## src/rtl/add6_pkg.sv

```systemverilog
// Shared definitions for the multi-precision add/sub sequencer: default geometry,
// operation encodings and controller state encoding.
package add6_pkg;

  localparam int unsigned ADD6_SLICE_W    = 6;
  localparam int unsigned ADD6_NUM_SLICES = 4;

  typedef enum logic [1:0] {
    OP_ADD    = 2'b00,
    OP_SUB    = 2'b01,
    OP_ACC    = 2'b10,
    OP_ACCSUB = 2'b11
  } op_e;

  typedef enum logic [1:0] {
    S_IDLE = 2'b00,
    S_RUN  = 2'b01,
    S_DONE = 2'b10
  } state_e;

  // Subtracting ops add the inverted B with a carry-in of one.
  function automatic logic op_is_sub(input logic [1:0] op);
    return op[0];
  endfunction

  // Accumulating ops take the running accumulator in place of operand A.
  function automatic logic op_uses_acc(input logic [1:0] op);
    return op[1];
  endfunction

endpackage

```

## src/rtl/add6_slice.sv

```systemverilog
// Combinational adder slice shared by all precision steps of the sequencer.
module add6_slice
  import add6_pkg::*;
#(
  parameter int unsigned SLICE_W = ADD6_SLICE_W
) (
  input  logic [SLICE_W-1:0] a,
  input  logic [SLICE_W-1:0] b,
  input  logic               cin,
  output logic [SLICE_W-1:0] s,
  output logic               cout
);

  assign {cout, s} = (SLICE_W+1)'(a) + (SLICE_W+1)'(b) + (SLICE_W+1)'(cin);

endmodule

```

## src/rtl/add6_seq_ctrl.sv

```systemverilog
// Multi-precision add/sub sequencer: runs one SLICE_W-bit slice per cycle through a
// shared adder, LSB first, rippling the carry through a register into a running accumulator.
module add6_seq_ctrl
  import add6_pkg::*;
#(
  parameter  int unsigned SLICE_W    = ADD6_SLICE_W,
  parameter  int unsigned NUM_SLICES = ADD6_NUM_SLICES,
  localparam int unsigned W          = SLICE_W * NUM_SLICES
) (
  input  logic         clk,
  input  logic         rst,
  input  logic         in_valid,
  output logic         in_ready,
  input  logic [1:0]   op,
  input  logic [W-1:0] a,
  input  logic [W-1:0] b,
  output logic         out_valid,
  input  logic         out_ready,
  output logic [W-1:0] sum,
  output logic         carry_out,
  output logic         overflow
);

  localparam int unsigned IDX_W = (NUM_SLICES > 1) ? $clog2(NUM_SLICES) : 1;
  localparam logic [IDX_W-1:0] LAST_IDX = IDX_W'(NUM_SLICES - 1);

  typedef logic [NUM_SLICES-1:0][SLICE_W-1:0] slices_t;

  state_e           state;
  slices_t          a_q;
  slices_t          b_q;
  slices_t          acc;
  logic             carry_q;
  logic [IDX_W-1:0] idx;

  logic [SLICE_W-1:0] slice_a;
  logic [SLICE_W-1:0] slice_b;
  logic [SLICE_W-1:0] slice_s;
  logic               slice_cout;

  // Slice-select muxes feeding the shared adder.
  assign slice_a = a_q[idx];
  assign slice_b = b_q[idx];

  add6_slice #(
    .SLICE_W (SLICE_W)
  ) u_slice (
    .a    (slice_a),
    .b    (slice_b),
    .cin  (carry_q),
    .s    (slice_s),
    .cout (slice_cout)
  );

  assign sum = acc;

  always_ff @(posedge clk) begin
    if (rst) begin
      state     <= S_IDLE;
      in_ready  <= 1'b1;
      out_valid <= 1'b0;
      a_q       <= '0;
      b_q       <= '0;
      acc       <= '0;
      carry_q   <= 1'b0;
      idx       <= '0;
      carry_out <= 1'b0;
      overflow  <= 1'b0;
    end else begin
      case (state)
        S_IDLE: begin
          if (in_valid) begin
            a_q      <= op_uses_acc(op) ? acc : slices_t'(a);
            b_q      <= op_is_sub(op) ? slices_t'(~b) : slices_t'(b);
            carry_q  <= op_is_sub(op);
            idx      <= '0;
            in_ready <= 1'b0;
            state    <= S_RUN;
          end
        end
        S_RUN: begin
          acc[idx] <= slice_s;
          carry_q  <= slice_cout;
          idx      <= idx + IDX_W'(1);
          // Flags come from the MSB slice; A's sign bit is still in the latched copy.
          if (idx == LAST_IDX) begin
            idx       <= '0;
            carry_out <= slice_cout;
            overflow  <= (slice_a[SLICE_W-1] == slice_b[SLICE_W-1]) &&
                         (slice_s[SLICE_W-1] != slice_a[SLICE_W-1]);
            out_valid <= 1'b1;
            state     <= S_DONE;
          end
        end
        S_DONE: begin
          if (out_ready) begin
            out_valid <= 1'b0;
            in_ready  <= 1'b1;
            state     <= S_IDLE;
          end
        end
        default: state <= S_IDLE;
      endcase
    end
  end

endmodule

```

## config.mk

```make
export PLATFORM = ihp-sg13g2
export DESIGN_NAME = add6_seq_ctrl
export DESIGN_NICKNAME = d
export VERILOG_FILES = /design/src/rtl/add6_pkg.sv /design/src/rtl/add6_slice.sv /design/src/rtl/add6_seq_ctrl.sv
export SDC_FILE = /design/constraint.sdc
export NUM_CORES = 1
export LEC_CHECK = 0
export ABC_CLOCK_PERIOD_IN_PS = 1320
export BUFFER_PORTS_ARGS = -buffer_cell sg13g2_buf_2
export CORE_ASPECT_RATIO = 0.8
export CORE_MARGIN = 20
export CORE_UTILIZATION = 52
export CTS_CLUSTER_SIZE = 8
export DETAILED_ROUTE_END_ITERATION = 16
export GPL_TIMING_DRIVEN = 1
export PLACE_DENSITY = 0.89
export SYNTH_ARGS = -nofsm -noshare
export SYNTH_HDL_FRONTEND = slang
export SYNTH_SLANG_ARGS = --single-unit
```

## constraint.sdc

```tcl
create_clock -name clk -period 1.32 [get_ports clk]
set_input_delay 0.33 -clock clk [delete_from_list [all_inputs] [get_ports clk]]
set_output_delay 0.33 -clock clk [all_outputs]
set_load 0.02 [all_outputs]
```

Word-level counts from Yosys, hierarchy flattened

Cells that the tools add are included.

$add $sub $neg: 3
Magnitude comparators: 2
Eq/ne operators: 8
Muxes and demuxes: 24
Bitwise logic cells: 1
Reductions and logical operators: 12

Operators by type and width:

| operator                                                              | count |
|---|---|
| 24-bit two-way mux                                                    | 2 |
| 6-bit binary-select mux with 2-bit select                             | 2 |
| 24-bit bitwise mux                                                    | 1 |
| 24-bit NOT                                                            | 1 |
| 6-bit two-way mux                                                     | 3 |
| 6-bit demux with 2-bit select                                         | 1 |
| 2-bit two-way mux                                                     | 5 |
| 3-bit AND reduction                                                   | 3 |
| 6-bit by 6-bit adder with 7-bit output                                | 1 |
| 7-bit by 1-bit adder with 7-bit output                                | 1 |
| 2-bit != test, second input constant                                  | 3 |
| 1-bit one-hot mux with 2 select lines                                 | 3 |
| 2-bit one-hot mux with 3 select lines                                 | 1 |
| 2-bit AND reduction                                                   | 3 |
| 2-bit nonzero test                                                    | 3 |
| 1-bit two-way mux                                                     | 5 |
| 2-bit == test, second input constant                                  | 2 |
| 2-bit one-hot mux with 2 select lines                                 | 1 |
| 2-bit by 3-bit < comparator with 1-bit output, second input constant  | 1 |
| 2-bit by 1-bit adder with 2-bit output, second input constant         | 1 |
| 2-bit by 1-bit == test with 1-bit output, second input constant       | 1 |
| 2-bit by 1-bit >= comparator with 1-bit output, second input constant | 1 |
| 1-bit logical AND                                                     | 2 |
| 2-bit logical NOT                                                     | 1 |
| other kinds (2)                                                       | 2 |

Bits in registers: 81
Output and inout bits: 28
Logic and storage cells: 69

Logic depth before layout (Yosys ltp)

Gate-level depths: netlist (run 1).

Depth after elaboration: 6
Mapped depth: 9
Gate-level depth less buffers: 6

Hierarchy

From an unflattened synthesis (run 1), not the netlist that was laid out.

Cell total of the unflattened synthesis: 471
Area total of the unflattened synthesis: 8712.6 sq um

Modules (own cells, without submodules):

| module        | instances | cells each | area an instance (sq um) | sequential area each (sq um) |
|---|---|---|---|---|
| add6_seq_ctrl | 1         | 427        | 8233.7                   | 3968.1 |
| add6_slice    | 1         | 44         | 478.9                    | 0.0 |

Worst setup path before layout (run 1)

No wires, ideal clock.

Path kind: reg2reg
Start point: register idx[0]
End point: register acc (netlist bit sum[11])
Arrival: 1.311 ns
Data required time: 1.200 ns
Setup slack: -0.110 ns
Cell stages (with the launch flop): 9
Buffers on the path: 2
Cells stage by stage: dfrbpq_1 > buf_8 > mux4_1 > o21ai_1 > a21o_1 > a221oi_1 > buf_2 > or4_1 > nand3_1

Longest elaborated chain between the ends: 5
Elaborated cells between the ends (all ways): 12
Those cells by class: add/sub (2); order compare (2); mux (7); reduce/logical (1)

Ends and longest elaborated chain:

| item                                                                                    | RTL line                              | text |
|---|---|---|
| start: declaration                                                                      | add6_seq_ctrl.sv:34                   | `logic [IDX_W-1:0] idx;` |
| start signal: assignment                                                                | add6_seq_ctrl.sv:84                   | `idx <= idx + IDX_W'(1);` |
| 6-bit binary-select mux with 2-bit select (tied with other cells)                       | add6_seq_ctrl.sv:42                   | `assign slice_a = a_q[idx];` |
| 6-bit two-way mux (not written as such) (tied with other cells)                         | add6_seq_ctrl.sv:42                   |  |
| 6-bit by 6-bit adder with 7-bit output or 6-bit two-way mux (tied branches)             | add6_slice.sv:14, add6_seq_ctrl.sv:82 |  |
| 7-bit by 1-bit adder with 7-bit output or 6-bit demux with 2-bit select (tied branches) | add6_slice.sv:14, add6_seq_ctrl.sv:82 |  |
| 24-bit bitwise mux (*)                                                                  | add6_seq_ctrl.sv:82                   | `acc[idx] <= slice_s;` |
| end signal: indexed assignment                                                          | add6_seq_ctrl.sv:82                   |  |
| end: declaration                                                                        | add6_seq_ctrl.sv:32                   | `slices_t acc;` |

Every way passes the cells marked *; elsewhere a longest branch is shown, timed or not. The select of a mux whose other input is x is not followed.
A chain may end at the register's enable or synchronous reset.

Final worst setup path (run 1)

Start point: register idx[0]
End point: register overflow

Longest elaborated chain between the ends: 6
Elaborated cells between the ends (all ways): 11
Those cells by class: add/sub (2); eq/ne (3); mux (4); reduce/logical (2)

Ends and longest elaborated chain:

| item                                                                | RTL line                                 | text |
|---|---|---|
| 6-bit binary-select mux with 2-bit select, on equally long branches | add6_seq_ctrl.sv:42, add6_seq_ctrl.sv:43 |  |
| 6-bit two-way mux, on equally long branches                         | add6_seq_ctrl.sv:42, add6_seq_ctrl.sv:43 |  |
| 6-bit by 6-bit adder with 7-bit output                              | add6_slice.sv:14                         | `assign {cout, s} = (SLICE_W+1)'(a) + (SLICE_W+1)'(b) + (SLICE_W+1)'(cin);` |
| 7-bit by 1-bit adder with 7-bit output                              | add6_slice.sv:14                         |  |
| 1-bit != test                                                       | add6_seq_ctrl.sv:90                      | `(slice_s[SLICE_W-1] != slice_a[SLICE_W-1]);` |
| 1-bit logical AND                                                   | add6_seq_ctrl.sv:89                      | `overflow <= (slice_a[SLICE_W-1] == slice_b[SLICE_W-1]) &&` |
| end signal: assignment                                              | add6_seq_ctrl.sv:89                      |  |
| end: declaration                                                    | add6_seq_ctrl.sv:21                      | `output logic overflow` |

Several ways; a longest one is shown, not always the timed one. The select of a mux whose other input is x is not followed.

==> out/results.ini, run 1 <==
[pwr]
p_int_mw = 5.743
power.static_leakage_nw = 341.4
power.density_cell_area_nw_per_um2 = 617.9
worst_ir_drop_vdd_v = 0.009871
clock_power_share = 0.379
swShare = 0.1954
p_comb_frac = 0.121
p_total_mw = 7.138
power.sequential.fraction = 0.500
net-switching-power_mw = 1.395

[floorplanning]
die_h_um = 154.6
dieArea_um2 = 28330
die_w_um = 183.2
fp-row-count = 29
floorplan.core_area_um2 = 15680
io_pins = 82
tap-cell-count = 0
initial_core_util = 0.5443

[logic_synthesis]
synth_area_um2 = 8535
muxShareOfSynthArea = 0.06633
yosysTopAreaCell = dfrbpq_1
synthesized_area_fraction_occupied_by_ao_oa_aoi_and_oai_cells = 0.1345
synth.ff_latch_count = 81
post_synth_inst_count = 552
synth_top_cells_by_area = dfrbpq_1, o21ai_1, nand2_1
xor_xnor_share_of_the_synthesized_area = 0.05782
yosysWarningCount = 1
share_of_the_synthesized_area_in_the_top_cell_type = 0.4649
seq_area_frac_synth = 0.4649
yosysUniqueCellTypes = 27
synthesis.area_per_instance_um2 = 15.46
synth_comb_area_leader = simple AND/OR/NAND/NOR gates
synth-simple-area-share = 0.2273

[worst_hold_path]
hp-class = in -> reg

[global_routing]
grt_overflow_total = 0
grt_util_all_layers = 0.09529
first_pass_grt_wire_length_mm = 30.93
grt_antenna_before_repair = 0
grt_pass1_vias = 4740
grt_start_max_net_pins = 17

[outcome]
status = complete, but fails checks
violations = fanout limit, setup timing

[setup_path]
worst_ep_required_time_ps = 1480
arrival_time_at_the_worst_endpoint_ps = 1750
critPathMaxFanout = 8
r2r_setup_slack_ps = -270
start_kind = flip-flop
critical_path.endpoint_type = flip-flop
timing.setup.critical_path_class = reg -> reg

[sta]
tightestPinTransition_ps = 229.3
clock_skew_ps = 13.72
final-max-slew-violation-count = 0
rsz0062_at_grt = true
fanout_violations = 1
timing.slew.headroom = 0.9086
min_period_ps = 1595
timing.final.ws_setup_ps = -274.8
final_min_period_over_clock_period = 1.208
tns_ps = -4499
peak_freq_mhz = 627.0
setup-violations-final = 24
timing.hold.ws_ps = 281.7
timing_hold_violations_final = 0

[clock_network]
cts_root_buffer = buf_8
htree_num_levels = 4
tritoncts.num_buffers = 17
clkTransAtPathRegs_ps = 30
worst_skew_pair.late_latency_ps = 300
cts_tree = built
cts.sinks = 81
cts_buffer_depth = 2

[route]
firstDrtPassIters = 6
detail_route.wirelength.metal2_mm = 10.61
antenna_violating_nets_post_route = 0
wire_length_on_metal3_mm = 8.373
wl_per_cell_um = 23.83
first_iter_violations = 332
vias = 4699
drc = 0
drt_wl_total_mm = 19.99
drt-vias-per-instance = 5.601
metal4RoutedLength_um = 964

[cells_and_area]
area_growth_pct = 35.35
layoutNonFillerInstCount = 839
post_route_cells_drive_above_1_share = 0.1621
fin_util = 0.7368
fin_area_um2 = 11550
nets = 880
fill_cell_instance_count_of_the_final_layout = 689
n_antenna_cell = 0

[placed_design]
post-place-cells = 794
hpwl_mm = 15.47
dpl_cell_area_um2 = 10510
gp_congestion = 0.5460
pre_cts_slack_ps = -292.8
io_buffer_count = 81

[flow_run]
max_cap_viols = 0

-- final timing paths --
kind	from	end	depth (start not counted)
max reg2reg	idx[0]$_SDFFE_PP0P_	overflow$_SDFFE_PP0P_	10
max	idx[0]$_SDFFE_PP0P_	overflow$_SDFFE_PP0P_	10
min	out_ready	in_ready$_SDFFE_PP1P_	3
min reg2reg	sum[21]$_SDFFE_PP0P_	sum[21]$_SDFFE_PP0P_	2
-- synthesized netlist by cell type (all sizes together) --
library cell and count:
mux4 12, a21o 2, dfrbpq 81, and2 5, nand2 79, or2 3, nand4 2, a221oi 1
buf 45, or4 4, nor2b 26, nand3b 1, o21ai 72, xnor2 31, mux2 6, inv 11
nor2 68, a22oi 6, a21oi 43, tiehi 1, xor2 3, nor3 6, nand2b 19, nand3 20
or3 5
-- layer usage --
metal   up-vias  track usage  part of all wire
Metal5        -            0            0.0023
Metal1     2416            -                 -
Metal4        5     0.004484             0.048
Metal3      166       0.1446              0.42
Metal2     2112       0.2447              0.53
-- cell families after synthesis --
logic type,after synthesis
xor+xnor,34
flops,81
other cells,1
simple gates,238
buf+inv,56
compound gates,124
mux,18
-- state kept, by name (all words and copies together), names as in the netlist --
register   count
a_q           24
idx            2
in_ready       1
b_q           24
sum           24
state          2
out_valid      1
carry_out      1
overflow       1
carry_q        1
-- cell type report --
cell class	instances	area, um2	area share
tie	81	587.9	0.05089
sequential	81	3970	0.3436
inverter	11	59.88	0.005183
clock buffer	17	749.3	0.06487
multi-input combinational	414	4182	0.3620
clock inverter	15	81.65	0.007068
timing repair buffer	220	1921	0.1663
-- what timing repair did --
| item | CTS | global route |
|---|---|---|
| gates cloned | 0 | 0 |
| pin swaps | 16 | 7 |
| gates resized for setup | 15 | 5 |
| hold buffers | 0 | 0 |
| setup endpoints to repair | 25 | 30 |
| setup buffers | 13 | 4 |
-- critical path: stages, from the launching register on --
cell and delay, ps:
dfrbpq_2 200, buf_8 80, buf_1 70, mux4_1 240, a22oi_1 100, a21o_1 140, a221oi_1 220, buf_8 150
buf_8 80, or3_1 80, nand4_1 90
-- layout by cell type, fill, tap and decap left out, types with 3 or more instances in the layout --
cell type / instances
xnor2_1: 31
buf_1: 109
tiehi: 81
or2_1: 3
a21oi_2: 5
buf_8: 8
nor2_1: 68
nand3_1: 20
dfrbpq_1: 80
buf_4: 4
nor3_1: 6
buf_16: 16
a22oi_1: 6
nand2b_1: 19
a21oi_1: 38
nand2_1: 77
mux4_1: 12
and2_1: 5
nor2b_1: 26
buf_2: 100
or4_1: 4
inv_1: 26
xor2_1: 3
or3_1: 5
o21ai_1: 72
mux2_1: 6
-- power groups by stage --
stage          Clock [mW]  Sequential, mW  Combinational [mW]
3_5_place_dp            0            3.60               0.797
6_report             2.70            3.57               0.864
2_1_floorplan           0            3.59               0.481
3_3_place_gp            0            3.59               0.756
5_1_grt              2.83            3.58               0.940
4_1_cts              2.72            3.57               0.835
No activity file was read; power rests on OpenSTA's default activity.
==> inputs of run 2 (changes only) <==
--- a/config.mk
+++ b/config.mk
@@ -14,6 +14,7 @@
 export DETAILED_ROUTE_END_ITERATION = 16
 export GPL_TIMING_DRIVEN = 1
 export PLACE_DENSITY = 0.89
+export SKIP_LAST_GASP = 1
 export SYNTH_ARGS = -nofsm -noshare
 export SYNTH_HDL_FRONTEND = slang
 export SYNTH_SLANG_ARGS = --single-unit
==> run 2 against run 1 <==
  * The run still ends with fanout limit, setup timing unresolved
  * Combinational power barely moved
  * Clock skew shrank 0.70 ps
  * Critical path depth unchanged
  * Fmax up 0.38%
  * Global-route usage hardly changed
  * Utilization is essentially flat
  * Largest power group unchanged
==> out/results.ini, run 2 (synthesis results as in run 1) <==
[setup_path]
crit_path_max_incr_delay_ps = 240  ; about the same
timing.setup.critical_path_class = reg -> reg
r2r_setup_slack_ps = -270  ; about the same
critical_path_buf_inv_count = 4  ; unchanged
critical-path-slowest-cell = mux4_1
start_kind = flip-flop
cell_type_with_the_highest_occurrence_count_on_the_critical_path = buf_8
ordered_list_of_cells_on_the_worst_path = buf_8 -> buf_2 -> mux4_1 -> a22oi_1 -> a21o_1 -> a221oi_1 -> buf_8 -> buf_8 -> or3_1 -> nand4_1
critical-path-top-delay-family = compound AO/OA/AOI/OAI gates
critPathMaxFanout = 8  ; unchanged
worst_ep_required_time_ps = 1470  ; about the same
critical_path.endpoint_type = flip-flop
crit-reg2reg-capture = overflow$_SDFFE_PP0P_
r2r.worst_path.cells = 10  ; unchanged
reg2reg_start = idx[0]$_SDFFE_PP0P_
arrival_time_at_the_worst_endpoint_ps = 1740  ; about the same

[worst_hold_path]
worst_hold_startpoint = out_ready
hp-class = in -> reg
hold_path_depth = 3  ; unchanged
holdPathEnd = in_ready$_SDFFE_PP1P_

[sta]
peak_freq_mhz = 629.4  ; +0.38%
timing.final.ws_setup_ps = -268.7  ; +6.090 ps
clock_skew_ps = 13.02  ; -0.7034 ps
timing_hold_violations_final = 0  ; unchanged
min_period_ps = 1589  ; -6.090 ps
rsz0062_at_grt = true
timing.slew.headroom = 0.9072  ; -0.001354
fanout_violations = 1  ; unchanged
setup-violations-final = 24  ; unchanged
tns_ps = -3872  ; +627.6 ps
final-max-slew-violation-count = 0  ; unchanged
tightestPinTransition_ps = 232.7  ; +3.396 ps
final_min_period_over_clock_period = 1.204  ; -0.004614

[floorplanning]
floorplan.core_area_um2 = 15680  ; unchanged
die_h_um = 154.6  ; unchanged
io_pins = 82  ; unchanged
tap-cell-count = 0  ; unchanged
fp-row-count = 29  ; unchanged
dieArea_um2 = 28330  ; unchanged
die_w_um = 183.2  ; unchanged
initial_core_util = 0.5443  ; unchanged

[route]
antenna_violating_nets_post_route = 0  ; unchanged
vias = 4663  ; -0.77%
drc = 0  ; unchanged
wl_per_cell_um = 23.89  ; +0.26%
detail_route.wirelength.metal2_mm = 10.58  ; -0.26%
firstDrtPassIters = 4  ; -2
first_iter_violations = 335  ; +0.90%
wire_length_on_metal3_mm = 8.379  ; about the same
metal4RoutedLength_mm = 1.038  ; +7.7%
drt-vias-per-instance = 5.564  ; -0.65%
drt_wl_total_mm = 20.02  ; +0.14%

[global_routing]
grt_start_max_net_pins = 17  ; unchanged
grt_pass1_vias = 4735  ; -0.11%
grt_overflow_total = 0  ; unchanged
first_pass_grt_wire_length_mm = 30.93  ; unchanged
grt_antenna_before_repair = 0  ; unchanged
grt_util_all_layers = 0.09536  ; about the same

[cells_and_area]
nets = 879  ; -0.11%
fin_util = 0.7363  ; about the same
mostFrequentLayoutCell = buf_1
area_growth_pct = 35.27  ; about the same
post_route_cells_drive_above_1_share = 0.1647  ; +0.002580
commonest_cells_after_routing_fill_and_taps_aside = buf_1, buf_2, tiehi
n_antenna_cell = 0  ; unchanged
fill_cell_instance_count_of_the_final_layout = 689  ; unchanged

[pwr]
power.sequential.fraction = 0.501  ; about the same
power.static_leakage_nw = 341.8  ; +0.13%
net-switching-power_mw = 1.385  ; -0.70%
worst_ir_drop_vdd_v = 0.01075  ; +8.9%
power.density_cell_area_nw_per_um2 = 617.4  ; about the same
p_comb_frac = 0.121  ; about the same
p_int_mw = 5.743  ; about the same
clock_power_share = 0.377  ; -0.002
swShare = 0.1943  ; -0.001101

[clock_network]
clkTransAtPathRegs_ps = 30  ; about the same
cts_tree = built
htree_num_levels = 4  ; unchanged
cts_root_buffer = buf_8
cts_buffer_depth = 2  ; unchanged
worst_skew_pair.late_latency_ps = 300  ; about the same
postCtsHoldBufs = 0  ; unchanged
tritoncts.num_buffers = 17  ; unchanged
cts.sinks = 81  ; unchanged

[outcome]
violations = fanout limit, setup timing
status = complete, but fails checks

[placed_design]
gp_congestion = 0.5460  ; unchanged
pre_cts_slack_ps = -292.8  ; unchanged
io_buffer_count = 81  ; unchanged
hpwl_mm = 15.47  ; unchanged

[flow_run]
max_cap_viols = 0  ; unchanged

-- run 2: cell type report --
cell class | instances | area (um2) | share of cell area
Multi-Input combinational cell | 414 | 4177 | 0.3618
Sequential cell | 81 | 3972 | 0.3440
Timing Repair Buffer | 219 | 1918 | 0.1661
Clock buffer | 17 | 749.3 | 0.06491
Tie cell | 81 | 587.9 | 0.05092
Clock inverter | 15 | 81.65 | 0.007072
Inverter | 11 | 59.88 | 0.005186
-- run 2: timing repair --
item | in CTS | in global routing
endpoints found under the setup margin | 25 | 30
pin swaps | 15 | 9
gates resized for setup | 14 | 8
setup buffers | 13 | 5
gates cloned | 0 | 0
-- run 2: power groups by stage --
stage	Combinational, mW	Clock, mW	Sequential, mW
after global placement	0.756	0	3.59
after floorplan	0.481	0	3.59
after CTS	0.835	2.72	3.57
after detailed placement	0.797	0	3.60
final	0.865	2.69	3.57
after global routing	0.941	2.83	3.58
-- run 2: how the worst max path moves through the flow --
stage,start,to,depth (start not counted)
after detailed placement,idx[0]$_SDFFE_PP0P_,sum[5]$_SDFFE_PP0P_,9
after global placement,idx[0]$_SDFFE_PP0P_,sum[23]$_SDFFE_PP0P_,9
after floorplan,idx[0]$_SDFFE_PP0P_,sum[11]$_SDFFE_PP0P_,8
after global routing,idx[0]$_SDFFE_PP0P_,overflow$_SDFFE_PP0P_,10
final,idx[0]$_SDFFE_PP0P_,overflow$_SDFFE_PP0P_,10
after CTS,idx[0]$_SDFFE_PP0P_,sum[17]$_SDFFE_PP0P_,9
-- run 2: metrics by stage --
step	instances	hold WS [ps]	instance area, um2	total power [mW]
after floorplan	632	304.7	9116	4.068
after global placement	794	296.9	10510	4.348
after detailed placement	794	303.4	10510	4.395
after CTS	836	265.2	11510	7.124
after global routing	838	281.6	11550	7.352
final	838	287.3	11550	7.128
-- run 2: routing by layer --
metal | vias up | global-route usage | part of all wire
Metal1 | 2411 | - | -
Metal2 | 2100 | 0.2452 | 0.53
Metal3 | 150 | 0.1445 | 0.42
Metal4 | 2 | 0.004484 | 0.052
Metal5 | - | 0 | 0.0010
-- run 2: worst register-to-register path, stage delays in order (launching register included) --
cell,delay [ps]
dfrbpq_2,200
buf_8,80
buf_2,70
mux4_1,240
a22oi_1,100
a21o_1,130
a221oi_1,220
buf_8,150
buf_8,80
or3_1,80
nand4_1,90
